$ cat config.mk
export PLATFORM = ihp-sg13g2
export DESIGN_NAME = swervolf_ram_init
export DESIGN_NICKNAME = d
export VERILOG_FILES = /design/src/rtl/swervolf_ram_init.sv
export SDC_FILE = /design/constraint.sdc
export NUM_CORES = 1
export LEC_CHECK = 0
export BUFFER_PORTS_ARGS = -buffer_cell sg13g2_buf_2
export CORE_MARGIN = 20
export CORE_UTILIZATION = 25
export CTS_CLUSTER_DIAMETER = 60
export DETAILED_ROUTE_END_ITERATION = 10
export PLACE_DENSITY_LB_ADDON = 0.12
export SLEW_MARGIN = 20
export SYNTH_ARGS = -nofsm -noshare
export SYNTH_HDL_FRONTEND = slang
export SYNTH_SLANG_ARGS = --single-unit
$ cat constraint.sdc
create_clock -name clk -period 3.6 [get_ports clk]
set_input_delay 0.18 -clock clk [delete_from_list [all_inputs] [get_ports clk]]
set_output_delay 0.18 -clock clk [all_outputs]
set_load 0.02 [all_outputs]
$ cat src/rtl/swervolf_ram_init.sv
// AXI4 write-burst engine that fills a RAM with FILL_PATTERN after start.
// Define RAM_INIT_AUTOSTART_EN to begin the fill automatically after reset.
module swervolf_ram_init #(
  parameter logic [31:0] RAM_SIZE     = 32'h100000,
  parameter int          BURST_LEN    = 16,
  parameter int          ID_WIDTH     = 6,
  parameter logic [63:0] FILL_PATTERN = 64'h0
) (
  input  logic                clk,
  input  logic                rstn,
  input  logic                i_start,
  output logic                o_busy,
  output logic                o_init_done,
  output logic                o_init_error,
  output logic [ID_WIDTH-1:0] o_awid,
  output logic [31:0]         o_awaddr,
  output logic [7:0]          o_awlen,
  output logic [2:0]          o_awsize,
  output logic [1:0]          o_awburst,
  output logic                o_awvalid,
  input  logic                i_awready,
  output logic [63:0]         o_wdata,
  output logic [7:0]          o_wstrb,
  output logic                o_wlast,
  output logic                o_wvalid,
  input  logic                i_wready,
  input  logic [ID_WIDTH-1:0] i_bid,
  input  logic [1:0]          i_bresp,
  input  logic                i_bvalid,
  output logic                o_bready
);

  localparam logic [31:0] BURST_BYTES = 32'(BURST_LEN * 8);
  localparam logic [7:0]  LAST_BEAT   = 8'(BURST_LEN - 1);

  typedef enum logic [2:0] {
    S_IDLE,
    S_ADDR,
    S_DATA,
    S_RESP,
    S_DONE
  } state_t;

  state_t      state;
  state_t      state_nxt;
  logic [31:0] awaddr_nxt;
  logic [7:0]  beat_cnt;
  logic [7:0]  beat_nxt;
  logic        done_nxt;
  logic        error_nxt;
  logic        idle_start;
  logic        last_burst;
  logic        unused_bid;

  assign unused_bid = ^i_bid;

  assign o_awid    = '0;
  assign o_awlen   = LAST_BEAT;
  assign o_awsize  = 3'd3;
  assign o_awburst = 2'b01;
  assign o_wdata   = FILL_PATTERN;
  assign o_wstrb   = 8'hFF;

`ifdef RAM_INIT_AUTOSTART_EN
  // One-shot request that is live only for the first edge after reset.
  logic auto_pend;

  always_ff @(posedge clk or negedge rstn) begin
    if (!rstn) begin
      auto_pend <= 1'b1;
    end else begin
      auto_pend <= 1'b0;
    end
  end

  assign idle_start = i_start | auto_pend;
`else
  assign idle_start = i_start;
`endif

  assign last_burst = (o_awaddr + BURST_BYTES) == RAM_SIZE;

  always_comb begin
    state_nxt  = state;
    awaddr_nxt = o_awaddr;
    beat_nxt   = beat_cnt;
    done_nxt   = o_init_done;
    error_nxt  = o_init_error;
    unique case (state)
      S_IDLE: begin
        if (idle_start) begin
          state_nxt  = S_ADDR;
          awaddr_nxt = '0;
          beat_nxt   = '0;
          done_nxt   = 1'b0;
          error_nxt  = 1'b0;
        end
      end
      S_ADDR: begin
        if (i_awready) begin
          state_nxt = S_DATA;
          beat_nxt  = '0;
        end
      end
      S_DATA: begin
        if (i_wready) begin
          if (beat_cnt == LAST_BEAT) begin
            state_nxt = S_RESP;
            beat_nxt  = '0;
          end else begin
            beat_nxt = beat_cnt + 8'd1;
          end
        end
      end
      S_RESP: begin
        if (i_bvalid) begin
          if (i_bresp != 2'b00) begin
            error_nxt = 1'b1;
            done_nxt  = 1'b1;
            state_nxt = S_DONE;
          end else if (last_burst) begin
            done_nxt  = 1'b1;
            state_nxt = S_DONE;
          end else begin
            awaddr_nxt = o_awaddr + BURST_BYTES;
            state_nxt  = S_ADDR;
          end
        end
      end
      S_DONE: begin
        if (i_start) begin
          state_nxt  = S_ADDR;
          awaddr_nxt = '0;
          beat_nxt   = '0;
          done_nxt   = 1'b0;
          error_nxt  = 1'b0;
        end
      end
      default: state_nxt = S_IDLE;
    endcase
  end

  // Handshake outputs are decoded from the next state so every AXI output is a flop.
  always_ff @(posedge clk or negedge rstn) begin
    if (!rstn) begin
      state        <= S_IDLE;
      beat_cnt     <= '0;
      o_awaddr     <= '0;
      o_busy       <= 1'b0;
      o_init_done  <= 1'b0;
      o_init_error <= 1'b0;
      o_awvalid    <= 1'b0;
      o_wvalid     <= 1'b0;
      o_wlast      <= 1'b0;
      o_bready     <= 1'b0;
    end else begin
      state        <= state_nxt;
      beat_cnt     <= beat_nxt;
      o_awaddr     <= awaddr_nxt;
      o_init_done  <= done_nxt;
      o_init_error <= error_nxt;
      o_busy       <= (state_nxt == S_ADDR) || (state_nxt == S_DATA) || (state_nxt == S_RESP);
      o_awvalid    <= (state_nxt == S_ADDR);
      o_wvalid     <= (state_nxt == S_DATA);
      o_wlast      <= (state_nxt == S_DATA) && (beat_nxt == LAST_BEAT);
      o_bready     <= (state_nxt == S_RESP);
    end
  end

endmodule

### Yosys cells after proc, flatten, opt, wreduce, memory -nomap -nowiden

Cells that the tools add are included.

* register bits after elaboration: 50

* $add $sub $neg: 2
* equality and inequality tests: 16
* muxes and demuxes: 26
* reduce and logical (&&, ||, !) cells: 10

Operator list (number)
* $mux 32: 4
* $pmux 32 s2: 1
* $add 32x8->32 const B: 1
* $eq 32x21->1 const B: 1
* $mux 8: 4
* $pmux 8 s3: 1
* $mux 3: 7
* $eq 8x4->1 const B: 2
* $eq 3x2->1 const B: 4
* $pmux 3 s4: 1
* $add 8x1->8 const B: 1
* $ne 2x2->1 const B: 4
* $reduce_and 4->1: 2
* $eq 3x1->1 const B: 2
* $mux 1: 6
* $reduce_and 5->1: 1
* $pmux 1 s2: 2
* $eq 3x3->1 const B: 1
* $logic_not 3->1: 1
* $ne 3x3->1 const B: 1
* $reduce_bool 3->1: 1
* $logic_or 1x1->1: 2
* $ne 2x1->1 const B: 1
* $reduce_bool 2->1: 1
* other kinds (2): 2

### Depth between registers and ports, before layout

Gate-level depths: netlist of the first run.

* word-level depth: 9
* depth in mapped cells: 8
* depth with buffers taken out: 5

### Worst setup path before layout of the first run

OpenSTA, ideal clock, no wires.

* kind: register to register
* start point: register o_awaddr[7]
* end point: register o_awaddr[29]
* data arrival time: 1268 ps
* required time: 3481 ps
* slack: 2213 ps
* stages on the path, launching flop included: 8
* cells stage by stage: dfrbpq_1 buf_8 nand3_1 nor4_2 a21oi_2 buf_4 mux2_1 a21o_1

* word-level cells in the longest chain between the ends: 5
* elaborated cells between the ends (all ways): 8

RTL lines
* start, declared: line 16 `output logic [31:0] o_awaddr,`
* start signal, assigned: line 159 `o_awaddr <= awaddr_nxt;`
* $add 32x8->32 (*): line 81, 125
* branches (longest 4 deep; another with $eq 32x21->1)

Mark *: on every way between the ends. The select of a mux whose other input is x is not followed.
A chain may end at the register's enable or synchronous reset.

### Final worst setup path of the first run

* start point: register o_awaddr[19]
* end point: register o_awaddr[30]

Same word-level chain as after synthesis.

==> key figures, run 1 <==
Setup path
  – Cells on worst reg2reg path: 6
  – Critical R2R Launch: o_awaddr[19]
  – WP buf/inv: 1
  – CP Class: flip-flop to flip-flop
  – Reg2Reg Setup Slack: around 1.9 ns
  – Critical R2R Capture: o_awaddr[30]
  – Crit path launch type: flip-flop
  – CP cell instances: nand4_1 > nor4_2 > a21o_1 > buf_1 > a21oi_1 > a22oi_1
  – CP arrival: roughly 1.8 ns
  – Worst path required time: roughly 3.6 ns
  – Worst setup EP type: flip-flop
  – Critical path fanouts, max: 8
  – Top delay family on crit path: simple AND/OR/NAND/NOR gates
  – CP max stage delay: 0.39 ns
  – CP max-delay cell: nor4_2

Clock network
  – CTS clock-pin slew for the worst setup and hold paths: 0.03 ns
  – Cts bufs inserted: 9
  – Root Buffer: buf_8
  – CTS H-Tree Depth: 3
  – CTS max path bufs: 2
  – CTS sink cnt: between 40 and 50
  – Post_cts resized: 0
  – Hold_buf cts: 0
  – Skew-Pair Late Insertion Delay: roughly 0.17 ns
  – Number of post-CTS setup repair buffers: 0
  – Clock tree from TritonCTS: built

Timing
  – Fin. Hold Viols: 0
  – TNS Setup: 0 ns
  – Unrepaired setup endpoints after global routing: no
  – Worst-Margin Slew: about 0.38 ns
  – Max-fanout violation count: 0
  – Max Slew Vio Count: 0
  – Fmax: just under 600 MHz
  – Worst hold slack: approximately 0.21 ns
  – Final setup margin: between 1.5 and 2 ns
  – Max-Slew Margin vs Limit: 0.8471
  – Final setup skew: 0.003417 ns
  – Post-route minimum period: between 1.5 and 2 ns
  – Final critical-path share of the clock period: 0.4759
  – Final setup vio count: 0

Global route
  – Largest net degree at the start of global routing: 9
  – First-pass GRT wire length: around 19000 microns
  – Initial antenna violation count: 0
  – Vias in the first global route: 2569
  – Total congestion overflow: 0
  – Global Route Usage Sum: 0.04981

Yosys
  – Largest family of logic cells by synthesized area: simple AND/OR/NAND/NOR gates
  – Post-synth top area cell: dfrbpq_1
  – Post-synthesis compound-gate area fraction: 0.1490
  – Yosys cell types: 32
  – Post-synth top area share: 0.4026
  – Yosys warns: 1
  – Post-synthesis simple-gate area fraction: 0.2268
  – Most common flop cell mapped by yosys: dfrbpq_1
  – Sequential-to-total area share from yosys stat: 0.4026
  – XOR/XNOR Fraction of Synth Area: 0.002774
  – Avg Cell Area, Syn: 13.56 sq um
  – Mapped Cells: slightly below 400
  – Synth top area cells: dfrbpq_1 (40%), buf_1 (14%), o21ai_1 (5.9%), a22oi_1 (3.3%), nand4_1 (3.1%)
  – Mapped Area: ~5200 sq um
  – Yosys reg bits: 43
  – Mux cell area share after synthesis: 0.02081

Power and ir drop
  – Sequential share of power: 0.524
  – P_leak: about 910 nW
  – Sw Ratio: 0.2878
  – VDD IR max: approximately 1.6 mV
  – Clk pwr share: 0.216
  – Logic pwr share: 0.259
  – P_sw: roughly 0.00042 W
  – P per Cell Area: 252.2 nW/um^2
  – Pint: roughly 0.0010 W

Hold path
  – Tightest Hold Check Type: input port to flip-flop
  – HP Start: i_start
  – Hold Path End: state[2]
  – Hold Crit Depth: 3

Floorplan
  – Cell row count: 37
  – Core area: 20210 sq um
  – Die W: about 180 microns
  – Die span in y: approximately 180 microns
  – IO Pins: 144
  – N_taps: 0
  – Die ar.: approximately 34000 sq um
  – Initial core utilization: 0.2590

Finish
  – Fin nets: about 460
  – Register area: approximately 2100 sq um
  – Area of the multi-input gates: ~2100 sq um
  – Design area: approximately 5800 sq um
  – Filler cells: 1424
  – Share of cells above drive strength 1: 0.1138
  – Syn-to-layout area delta: 11.17%
  – Final design utilization: 0.2879
  – Antenna Diode Count: 0

Placement
  – PortBufs: 39
  – Pre-CTS setup slack: 1.859 ns
  – Dpl hpwl: 10210 microns
  – GPL Wtd Cong: approximately 0.59
  – Post-DP Area: 5577 sq um

Detailed routing
  – Vias: 2409
  – Remaining antenna violation count: 0
  – Vias/cell: between 5 and 6
  – Per-cell routed wire length: between 20 and 30 microns
  – Iteration-0 DRC Markers: 96
  – DRT Pass-1 Iters: 6
  – DRT Wirelength: between 10000 and 15000 microns
  – Residual DRC: 0

Run
  – Max Cap Violations: 0

Outcome
  – Status: complete, no violations
## state kept, by name, indices dropped and copies added (netlist names)
| register | cells |
|---|---|
| o_init_done | 1 |
| o_bready | 1 |
| o_wvalid | 1 |
| o_wlast | 1 |
| o_init_error | 1 |
| o_awvalid | 1 |
| o_busy | 1 |
| o_awaddr | 25 |
| state | 3 |
| beat_cnt | 8 |
## cell usage after synthesis, drive strengths merged, types with 10 or more instances
cell and n:
a21o 10, a21oi 15, a22oi 16, buf 111, dfrbpq 43, inv 26
nand2 17, nand3 17, nand4 15, nor2 14, nor4 10, o21ai 34
## worst max path at each step
stage                 startpoint            to  slack (ns)  cells after the start
finish              o_awaddr[19]  o_awaddr[30]        1.89                      6
global route        o_awaddr[19]  o_awaddr[30]        1.71                      6
CTS                 o_awaddr[19]  o_awaddr[30]        1.84                      6
detailed placement  o_awaddr[19]  o_awaddr[30]        1.86                      6
global placement    o_awaddr[19]  o_awaddr[26]        1.87                      6
floorplan            o_awaddr[7]  o_awaddr[29]        2.21                      7
## power by group through the flow
stage / Sequential [W] / Combinational, W / Clock (W)
after CTS: 0.000769 / 0.000382 / 0.000329
after detailed placement: 0.000776 / 0.000380 / 0
final: 0.000769 / 0.000380 / 0.000317
after floorplan: 0.000787 / 0.000280 / 0
after global placement: 0.000776 / 0.000379 / 0
after global routing: 0.000774 / 0.000431 / 0.000346
## cell type report
class / instances / area share
multi-input cells: 204 / 0.3593
clock buffers: 9 / 0.03649
flip-flops and latches: 43 / 0.3621
repair buffers: 63 / 0.09077
clock inverters: 5 / 0.004679
tie cells: 98 / 0.1223
inverters: 26 / 0.02433
## layout by cell type, fill, tap and decap left out, drive strengths merged
cell,n
xnor2,1
a22oi,16
nand2,17
and4,7
nor2b,1
a21oi,15
a21o,10
and2,6
nor4,10
tiehi,15
nor3,7
nand4,15
o21ai,34
a221oi,2
nand2b,7
or4,1
nand3b,7
or3,2
dfrbpq,43
inv,31
buf,72
or2,6
mux2,6
nor2,14
tielo,83
and3,3
nand3,17
## routing by layer
| layer | routed length (microns) | up-vias | part of all wire | GRT usage |
|---|---|---|---|---|
| Metal4 | 147 | 0 | 0.012 | 0.0006642 |
| Metal5 | 0 | - | 0 | 0 |
| Metal2 | 6737 | 1073 | 0.54 | 0.1205 |
| Metal3 | 5633 | 31 | 0.45 | 0.08235 |
| Metal1 | - | 1305 | - | - |
## cells by family after synthesis
group,count (synthesis)
AND/OR/NAND/NOR,120
other,2
flip-flops,43
multiplexers,6
AO/OA/AOI/OAI,77
XOR/XNOR,1
buffers and inverters,137
## metrics by stage
stage	power [W]	cells
after global routing	0.001551	448
after global placement	0.001154	434
after floorplan	0.001068	482
after detailed placement	0.001156	434
final	0.001467	448
after CTS	0.001481	448
## worst reg2reg max path: cells and delay by family (launching register included)
kind | cells | stage delay [ns]
and+or+nand+nor | 2 | 0.66
AOI/OAI and AO/OA | 3 | 0.50
buffers and inverters | 1 | 0.22
DFF | 1 | 0.22
Note: power is estimated with default switching activity, not from simulation.
==> run 2: changes to the inputs <==
==> constraint.sdc (replaced) <==
create_clock -name clk -period 1.63 [get_ports clk]
set_input_delay 0.0815 -clock clk [delete_from_list [all_inputs] [get_ports clk]]
set_output_delay 0.0815 -clock clk [all_outputs]
set_load 0.02 [all_outputs]
==> key figures, run 2 (same netlist as run 1, synthesis figures left out) <==
Outcome
  – Status: complete, no violations

Detailed routing
  – DRT Pass-1 Iters: 4 (-2)
  – Remaining antenna violation count: 0 (unchanged)
  – Residual DRC: 0 (unchanged)
  – DRT Wirelength: 12630 microns (+0.86%)
  – Vias: 2457 (+2.0%)
  – Iteration-0 DRC Markers: 85 (-11%)
  – Vias/cell: 5.365 (-0.23%)
  – Per-cell routed wire length: 27.57 microns (-1.3%)

Finish
  – Antenna Diode Count: 0 (unchanged)
  – Fin nets: 469 (+2.2%)
  – Max reg flops: 25 (unchanged)
  – Most common cell after layout, fill and taps aside: tielo
  – Syn-to-layout area delta: 13.42%
  – Filler cells: 1407 (-1.2%)
  – Largest register by flop count: o_awaddr
  – Commonest cells after routing, fill and taps aside: tielo (83), dfrbpq_1 (43), buf_2 (43), o21ai_1 (34), inv_1 (31)
  – Design area: 5935 sq um (+2.0%)
  – Share of cells above drive strength 1: 0.1288 (+0.01498)
  – Top flop regs: o_awaddr (25), beat_cnt (8), state (3)

Floorplan
  – Core area: 20210 sq um (unchanged)
  – Initial core utilization: 0.2590 (unchanged)
  – Cell row count: 37 (unchanged)
  – IO Pins: 144 (unchanged)
  – Die span in y: 184.7 microns (unchanged)
  – Die W: 184.7 microns (unchanged)
  – N_taps: 0 (unchanged)
  – Die ar.: 34100 sq um (unchanged)

Global route
  – Vias in the first global route: 2517 (-2.0%)
  – Largest net degree at the start of global routing: 9 (unchanged)
  – First-pass GRT wire length: 18610 microns (-1.3%)
  – Initial antenna violation count: 0 (unchanged)
  – Total congestion overflow: 0 (unchanged)
  – Global Route Usage Sum: 0.04992 (+0.0001160)

Setup path
  – Worst setup EP type: flip-flop
  – Critical path fanouts, max: 8 (unchanged)
  – Crit path launch type: flip-flop
  – CP arrival: 1.51 ns (-0.25 ns)
  – Worst path required time: 1.67 ns (-1.97 ns)
  – CP Class: flip-flop to flip-flop

Timing
  – Max-fanout violation count: 0 (unchanged)
  – Post-route minimum period: 1.468 ns (-0.2451 ns)
  – TNS Setup: 0 ns (unchanged)
  – Max-Slew Margin vs Limit: 0.8297 (-0.01746)
  – Final critical-path share of the clock period: 0.9008 (+0.4248)
  – Final setup skew: 0.004540 ns (+0.001123 ns)
  – Fin. Hold Viols: 0 (unchanged)
  – Max Slew Vio Count: 0 (unchanged)
  – Worst-Margin Slew: 0.4271 ns (+0.04379 ns)
  – Final setup vio count: 0 (unchanged)
  – Unrepaired setup endpoints after global routing: no
  – Fmax: 681.1 MHz (+17%)

Placement
  – PortBufs: 39 (unchanged)
  – Dpl hpwl: 10450 microns (+2.4%)
  – GPL Wtd Cong: 0.5849 (-0.34%)
  – Post-DP Area: 5695 sq um (+2.1%)

Clock network
  – CTS sink cnt: 43 (unchanged)
  – CTS H-Tree Depth: 3 (unchanged)
  – Hold_buf cts: 0 (unchanged)
  – Cts bufs inserted: 9 (unchanged)
  – Clock tree from TritonCTS: built
  – Root Buffer: buf_8
  – CTS max path bufs: 2 (unchanged)
  – Number of post-CTS setup repair buffers: 0 (unchanged)
  – Skew-Pair Late Insertion Delay: 0.18 ns (about the same)
  – CTS clock-pin slew for the worst setup and hold paths: 0.03 ns (about the same)
  – Post_cts resized: 0 (unchanged)

Run
  – Max Cap Violations: 0 (unchanged)

Power and ir drop
  – VDD IR max: 8.782 mV (+450%)
  – P per Cell Area: 551.0 nW/um^2 (+120%)
  – Total Power: 0.003270 W (+120%)
  – P_leak: 904.6 nW (-0.13%)

Hold path
  – Tightest Hold Check Type: input port to flip-flop
[run 2: path summary, 6_finish.rpt]
| kind | slack (ns) | start | cells past startpoint | to |
|---|---|---|---|---|
| setup / recovery | 0.16 | o_awaddr[18] | 6 | o_awaddr[17] |
| hold / removal | 0.12 | i_start | 3 | state[2] |
| setup reg to reg | 0.16 | o_awaddr[18] | 6 | o_awaddr[17] |
| hold reg to reg | 0.30 | o_init_error | 2 | o_init_error |
| max in group asynchronous | 1.01 | rstn | 3 | o_awaddr[23] |
| min in group asynchronous | 0.15 | rstn | 1 | state[2] |
[run 2: worst max-delay path: stages, from the launching register on]
cell      delay (ns)
dfrbpq_1        0.21
nand4_1         0.26
nor4_2          0.24
a21o_1          0.26
buf_4           0.17
a22oi_1         0.10
o21ai_1         0.10
[run 2: report_power, final]
group          internal, W  switching [W]  total, W
clock             0.000415       0.000285  0.000700
combinational     0.000286       0.000581  0.000867
sequential         0.00163      0.0000721   0.00170
total              0.00233       0.000938   0.00327
[run 2: through the flow]
step / utilization / hold WS, ns / worst slack (ns) / cells
after floorplan: - / 0.1785 / 0.2429 / 482
after global placement: 0.2819 / 0.2859 / 0.1396 / 444
after detailed placement: 0.2819 / 0.2932 / 0.1332 / 444
after CTS: 0.2937 / 0.1062 / 0.1202 / 458
after global routing: 0.2937 / 0.1190 / 0.003196 / 458
final: 0.2937 / 0.1158 / 0.1617 / 458
[run 2: area by class of cell]
| cell class | count | area, sq um | area share |
|---|---|---|---|
| clock buffer | 9 | 212.3 | 0.03577 |
| inverter | 26 | 141.5 | 0.02385 |
| sequential | 43 | 2107 | 0.3549 |
| multi-input combinational | 204 | 2090 | 0.3522 |
| clock inverter | 5 | 27.22 | 0.004586 |
| tie | 98 | 711.2 | 0.1198 |
| timing repair buffer | 73 | 645.9 | 0.1088 |
[run 2: routing by layer]
metal / routed length, microns / track usage
Metal2: 7011 / 0.1245
Metal3: 5579 / 0.08020
Metal4: 35 / 0
Metal5: 0 / 0
==> run 3: changes to the inputs <==
--- a/config.mk
+++ b/config.mk
@@ -5,6 +5,7 @@
 export SDC_FILE = /design/constraint.sdc
 export NUM_CORES = 1
 export LEC_CHECK = 0
+export ABC_AREA = 1
 export BUFFER_PORTS_ARGS = -buffer_cell sg13g2_buf_2
 export CORE_MARGIN = 20
 export CORE_UTILIZATION = 25
==> key figures, run 3 <==
Outcome
  – Status: complete, but fails checks
  – Failing checks: negative setup slack

Timing
  – TNS Setup: -25.34 ns (-25.34 ns)
  – Max-Slew Margin vs Limit: 0.8880 (+0.05839)
  – Fin. Hold Viols: 0 (unchanged)
  – Final critical-path share of the clock period: 1.500 (+0.5996)
  – Final setup skew: 0.005567 ns (+0.001027 ns)
  – Post-route minimum period: 2.446 ns (+0.9774 ns)
  – Final setup vio count: 33 (+33)
  – Unrepaired setup endpoints after global routing: yes
  – Final setup margin: -0.8157 ns (-0.9774 ns)
  – Worst-Margin Slew: 0.2807 ns (-0.1464 ns)
  – Max-fanout violation count: 0 (unchanged)
  – Fmax: 408.9 MHz (-40%)
  – Max Slew Vio Count: 0 (unchanged)

Yosys
  – Most numerous cell in the Yosys netlist: buf_1
  – Yosys reg bits: 43 (unchanged)
  – Post-synth top cells: buf_1 (101), dfrbpq_1 (43), inv_1 (42)
  – Most common flop cell mapped by yosys: dfrbpq_1
  – Avg Cell Area, Syn: 12.71 sq um (-6.2%)
  – Yosys cell types: 26 (-19%)
  – Mapped Area: 5111 sq um (-2.3%)
  – Yosys warns: 1 (unchanged)
  – Post-synth top area cell: dfrbpq_1
  – Post-synth top area share: 0.4121 (+0.009531)
  – Sequential-to-total area share from yosys stat: 0.4121 (+0.009531)
  – Mapped Cells: 402 (+4.1%)
  – Synth top area cells: dfrbpq_1 (41%), buf_1 (14%), nand2_1 (5.7%), o21ai_1 (5.5%), nand3_1 (5.3%)

Floorplan
  – Cell row count: 37 (unchanged)
  – Initial core utilization: 0.2563 (-0.002609)
  – Die span in y: 183.0 microns (-0.92%)
  – IO Pins: 144 (unchanged)
  – Die W: 183.0 microns (-0.92%)
  – Die ar.: 33480 sq um (-1.8%)
  – N_taps: 0 (unchanged)
  – Core area: 19940 sq um (-1.3%)

Global route
  – Metal4 Use GR: 0 (unchanged)
  – GR peak layer: Metal2
  – First-pass GRT wire length: 18350 microns (-1.4%)
  – Initial antenna violation count: 0 (unchanged)
  – Vias in the first global route: 2654 (+5.4%)
  – Global Route Usage Sum: 0.04930 (-0.0006255)
  – Largest net degree at the start of global routing: 9 (unchanged)
  – Total congestion overflow: 0 (unchanged)
  – Metal3 GRT Util: 0.08327 (+0.003068)
  – Grt Metal2 use: 0.1177 (-0.006814)

Clock network
  – Skew-Pair Late Insertion Delay: 0.18 ns (about the same)
  – Clock tree from TritonCTS: built
  – CTS clock-pin slew for the worst setup and hold paths: 0.03 ns (about the same)
  – CTS H-Tree Depth: 3 (unchanged)
  – CTS max path bufs: 2 (unchanged)
  – Root Buffer: buf_8
  – Hold_buf cts: 0 (unchanged)
  – CTS sink cnt: 43 (unchanged)
  – Cts bufs inserted: 9 (unchanged)

Setup path
  – Cells on worst reg2reg path: 27 (+21)
  – Critical path fanouts, max: 8 (unchanged)
  – Critical R2R Capture: o_awaddr[27]
  – Worst setup EP type: flip-flop
  – CP Class: flip-flop to flip-flop
  – Crit path launch type: flip-flop
  – Worst path required time: 1.67 ns (about the same)
  – CP arrival: 2.49 ns (+0.98 ns)
  – Reg2Reg Setup Slack: -0.82 ns (-0.98 ns)
  – Critical R2R Launch: o_awaddr[8]

Power and ir drop
  – VDD IR max: 6.384 mV (-27%)
  – P per Cell Area: 511.1 nW/um^2 (-7.3%)
  – Total Power: 0.003346 W (+2.3%)
  – P_leak: 849.9 nW (-6.0%)

Run
  – Max Cap Violations: 0 (unchanged)

Placement
  – Pre-CTS setup slack: -0.8772 ns (-1.010 ns)
  – Dpl hpwl: 10150 microns (-2.9%)
  – GPL Wtd Cong: 0.5849 (unchanged)
  – PortBufs: 39 (unchanged)
  – Post-DP Area: 6055 sq um (+6.3%)

Detailed routing
  – WL Metal3: 5657 microns (+1.4%)
  – DRT Pass-1 Iters: 4 (unchanged)
  – Per-cell routed wire length: 22.59 microns (-18%)
  – Iteration-0 DRC Markers: 66 (-22%)
  – DRT Wirelength: 12340 microns (-2.3%)
  – Vias/cell: 4.689 (-13%)
  – Residual DRC: 0 (unchanged)
  – DR WL Metal4: 85 microns (+140%)
  – Vias: 2560 (+4.2%)
  – Remaining antenna violation count: 0 (unchanged)
  – Metal2 Wirelength: 6593 microns (-6.0%)

Finish
  – Max reg flops: 25 (unchanged)
  – Filler cells: 1395 (-0.85%)
  – Commonest cells after routing, fill and taps aside: buf_1 (85), tielo (83), inv_1 (47), buf_2 (46), dfrbpq_1 (39)
  – Syn-to-layout area delta: 28.08%
  – Share of cells above drive strength 1: 0.1978 (+0.06898)
  – Fin nets: 555 (+18%)
  – Design area: 6546 sq um (+10%)
  – Largest register by flop count: o_awaddr
  – Antenna Diode Count: 0 (unchanged)
  – Final design utilization: 0.3283 (+0.03462)
  – Most common cell after layout, fill and taps aside: buf_1
  – Top flop regs: o_awaddr (25), beat_cnt (8), state (3)

Hold path
  – Hold Crit Depth: 3 (unchanged)
  – Hold Path End: state[2]
  – HP Start: i_bvalid
  – Tightest Hold Check Type: input port to flip-flop
run 3: changes by cell type after synthesis, moves of 10 or more:
cell / previous run / this run
a22oi_1: 16 / 1
nand2_1: 17 / 40
nand3_1: 17 / 30
nand2_2: 0 / 23
inv_1: 26 / 42
a21o_1: 10 / 0
nor2_1: 14 / 24
run 3: metal layers:
metal / up-vias / part of all wire
Metal1: 1407 / -
Metal2: 1124 / 0.53
Metal3: 29 / 0.46
Metal4: 0 / 0.0069
Metal5: - / 0
run 3: worst max-delay path, cell delays in order, from the launching register on:
cell      delay (ns)
dfrbpq_2        0.19
nand2_2         0.05
nor3_2          0.09
nand4_1         0.15
nor3_2          0.11
nand4_1         0.17
nor3_2          0.11
nand4_1         0.17
nor2b_2         0.09
buf_1           0.08
buf_1           0.06
buf_1           0.06
nand2_1         0.06
nand2_1         0.05
nand2_1         0.07
nor2_2          0.05
nand2_1         0.05
nor2_1          0.07
nand2_2         0.05
nor2b_2         0.05
nand2_2         0.05
nand2_2         0.04
nor2_2          0.04
nor2_2          0.09
buf_2           0.12
buf_8           0.09
nand2_2         0.04
o21ai_1         0.04
run 3: layout make-up:
type	instances	area, sq um	share of cell area
Timing Repair Buffer	137	1274	0.1946
Sequential cell	43	2114	0.3229
Inverter	44	246.8	0.03769
Clock inverter	5	27.22	0.004157
Tie cell	98	711.2	0.1086
Clock buffer	11	226.8	0.03465
Multi-Input combinational cell	208	1947	0.2974
run 3: stage by stage:
step | cells | hold slack [ns]
2_1_floorplan | 498 | 0.1785
3_3_place_gp | 517 | 0.3077
3_5_place_dp | 517 | 0.3014
4_1_cts | 542 | 0.1233
5_1_grt | 546 | 0.1285
6_report | 546 | 0.1317
run 3: worst max path at each step:
stage                     start  slack, ns  cells past startpoint      endpoint
floorplan           o_awaddr[7]      -0.83                     20  o_awaddr[17]
global placement    o_awaddr[7]      -0.81                     19  o_awaddr[20]
detailed placement  o_awaddr[9]      -0.88                     19  o_awaddr[20]
CTS                 o_awaddr[7]      -0.85                     20  o_awaddr[27]
global route        o_awaddr[7]      -1.09                     20  o_awaddr[29]
finish              o_awaddr[8]      -0.82                     27  o_awaddr[27]
run 3: kinds of logic (layout without fill, tap and decap cells):
| logic type | Yosys count | after routing | share of synthesized area |
|---|---|---|---|
| compound gates | 42 | 42 | 0.07596 |
| xor+xnor | 5 | 5 | 0.01420 |
| buf+inv | 149 | 197 | 0.2094 |
| flops | 43 | 43 | 0.4121 |
| other cells | 2 | 98 | 0.002840 |
| simple gates | 161 | 161 | 0.2854 |
run 3: power breakdown:
part / switching, W / internal [W] / total [W]
Sequential: 0.0000360 / 0.00161 / 0.00164
Combinational: 0.000582 / 0.000382 / 0.000964
Clock: 0.000309 / 0.000429 / 0.000739
Total: 0.000927 / 0.00242 / 0.00335
run 3: timing repair:
action | 4_1_cts | 5_1_grt
endpoints found under the setup margin | 33 | 33
setup buffers | 10 | 5
resized for setup | 13 | 2
hold endpoints to repair | 0 | 0
pin swaps | 3 | 3
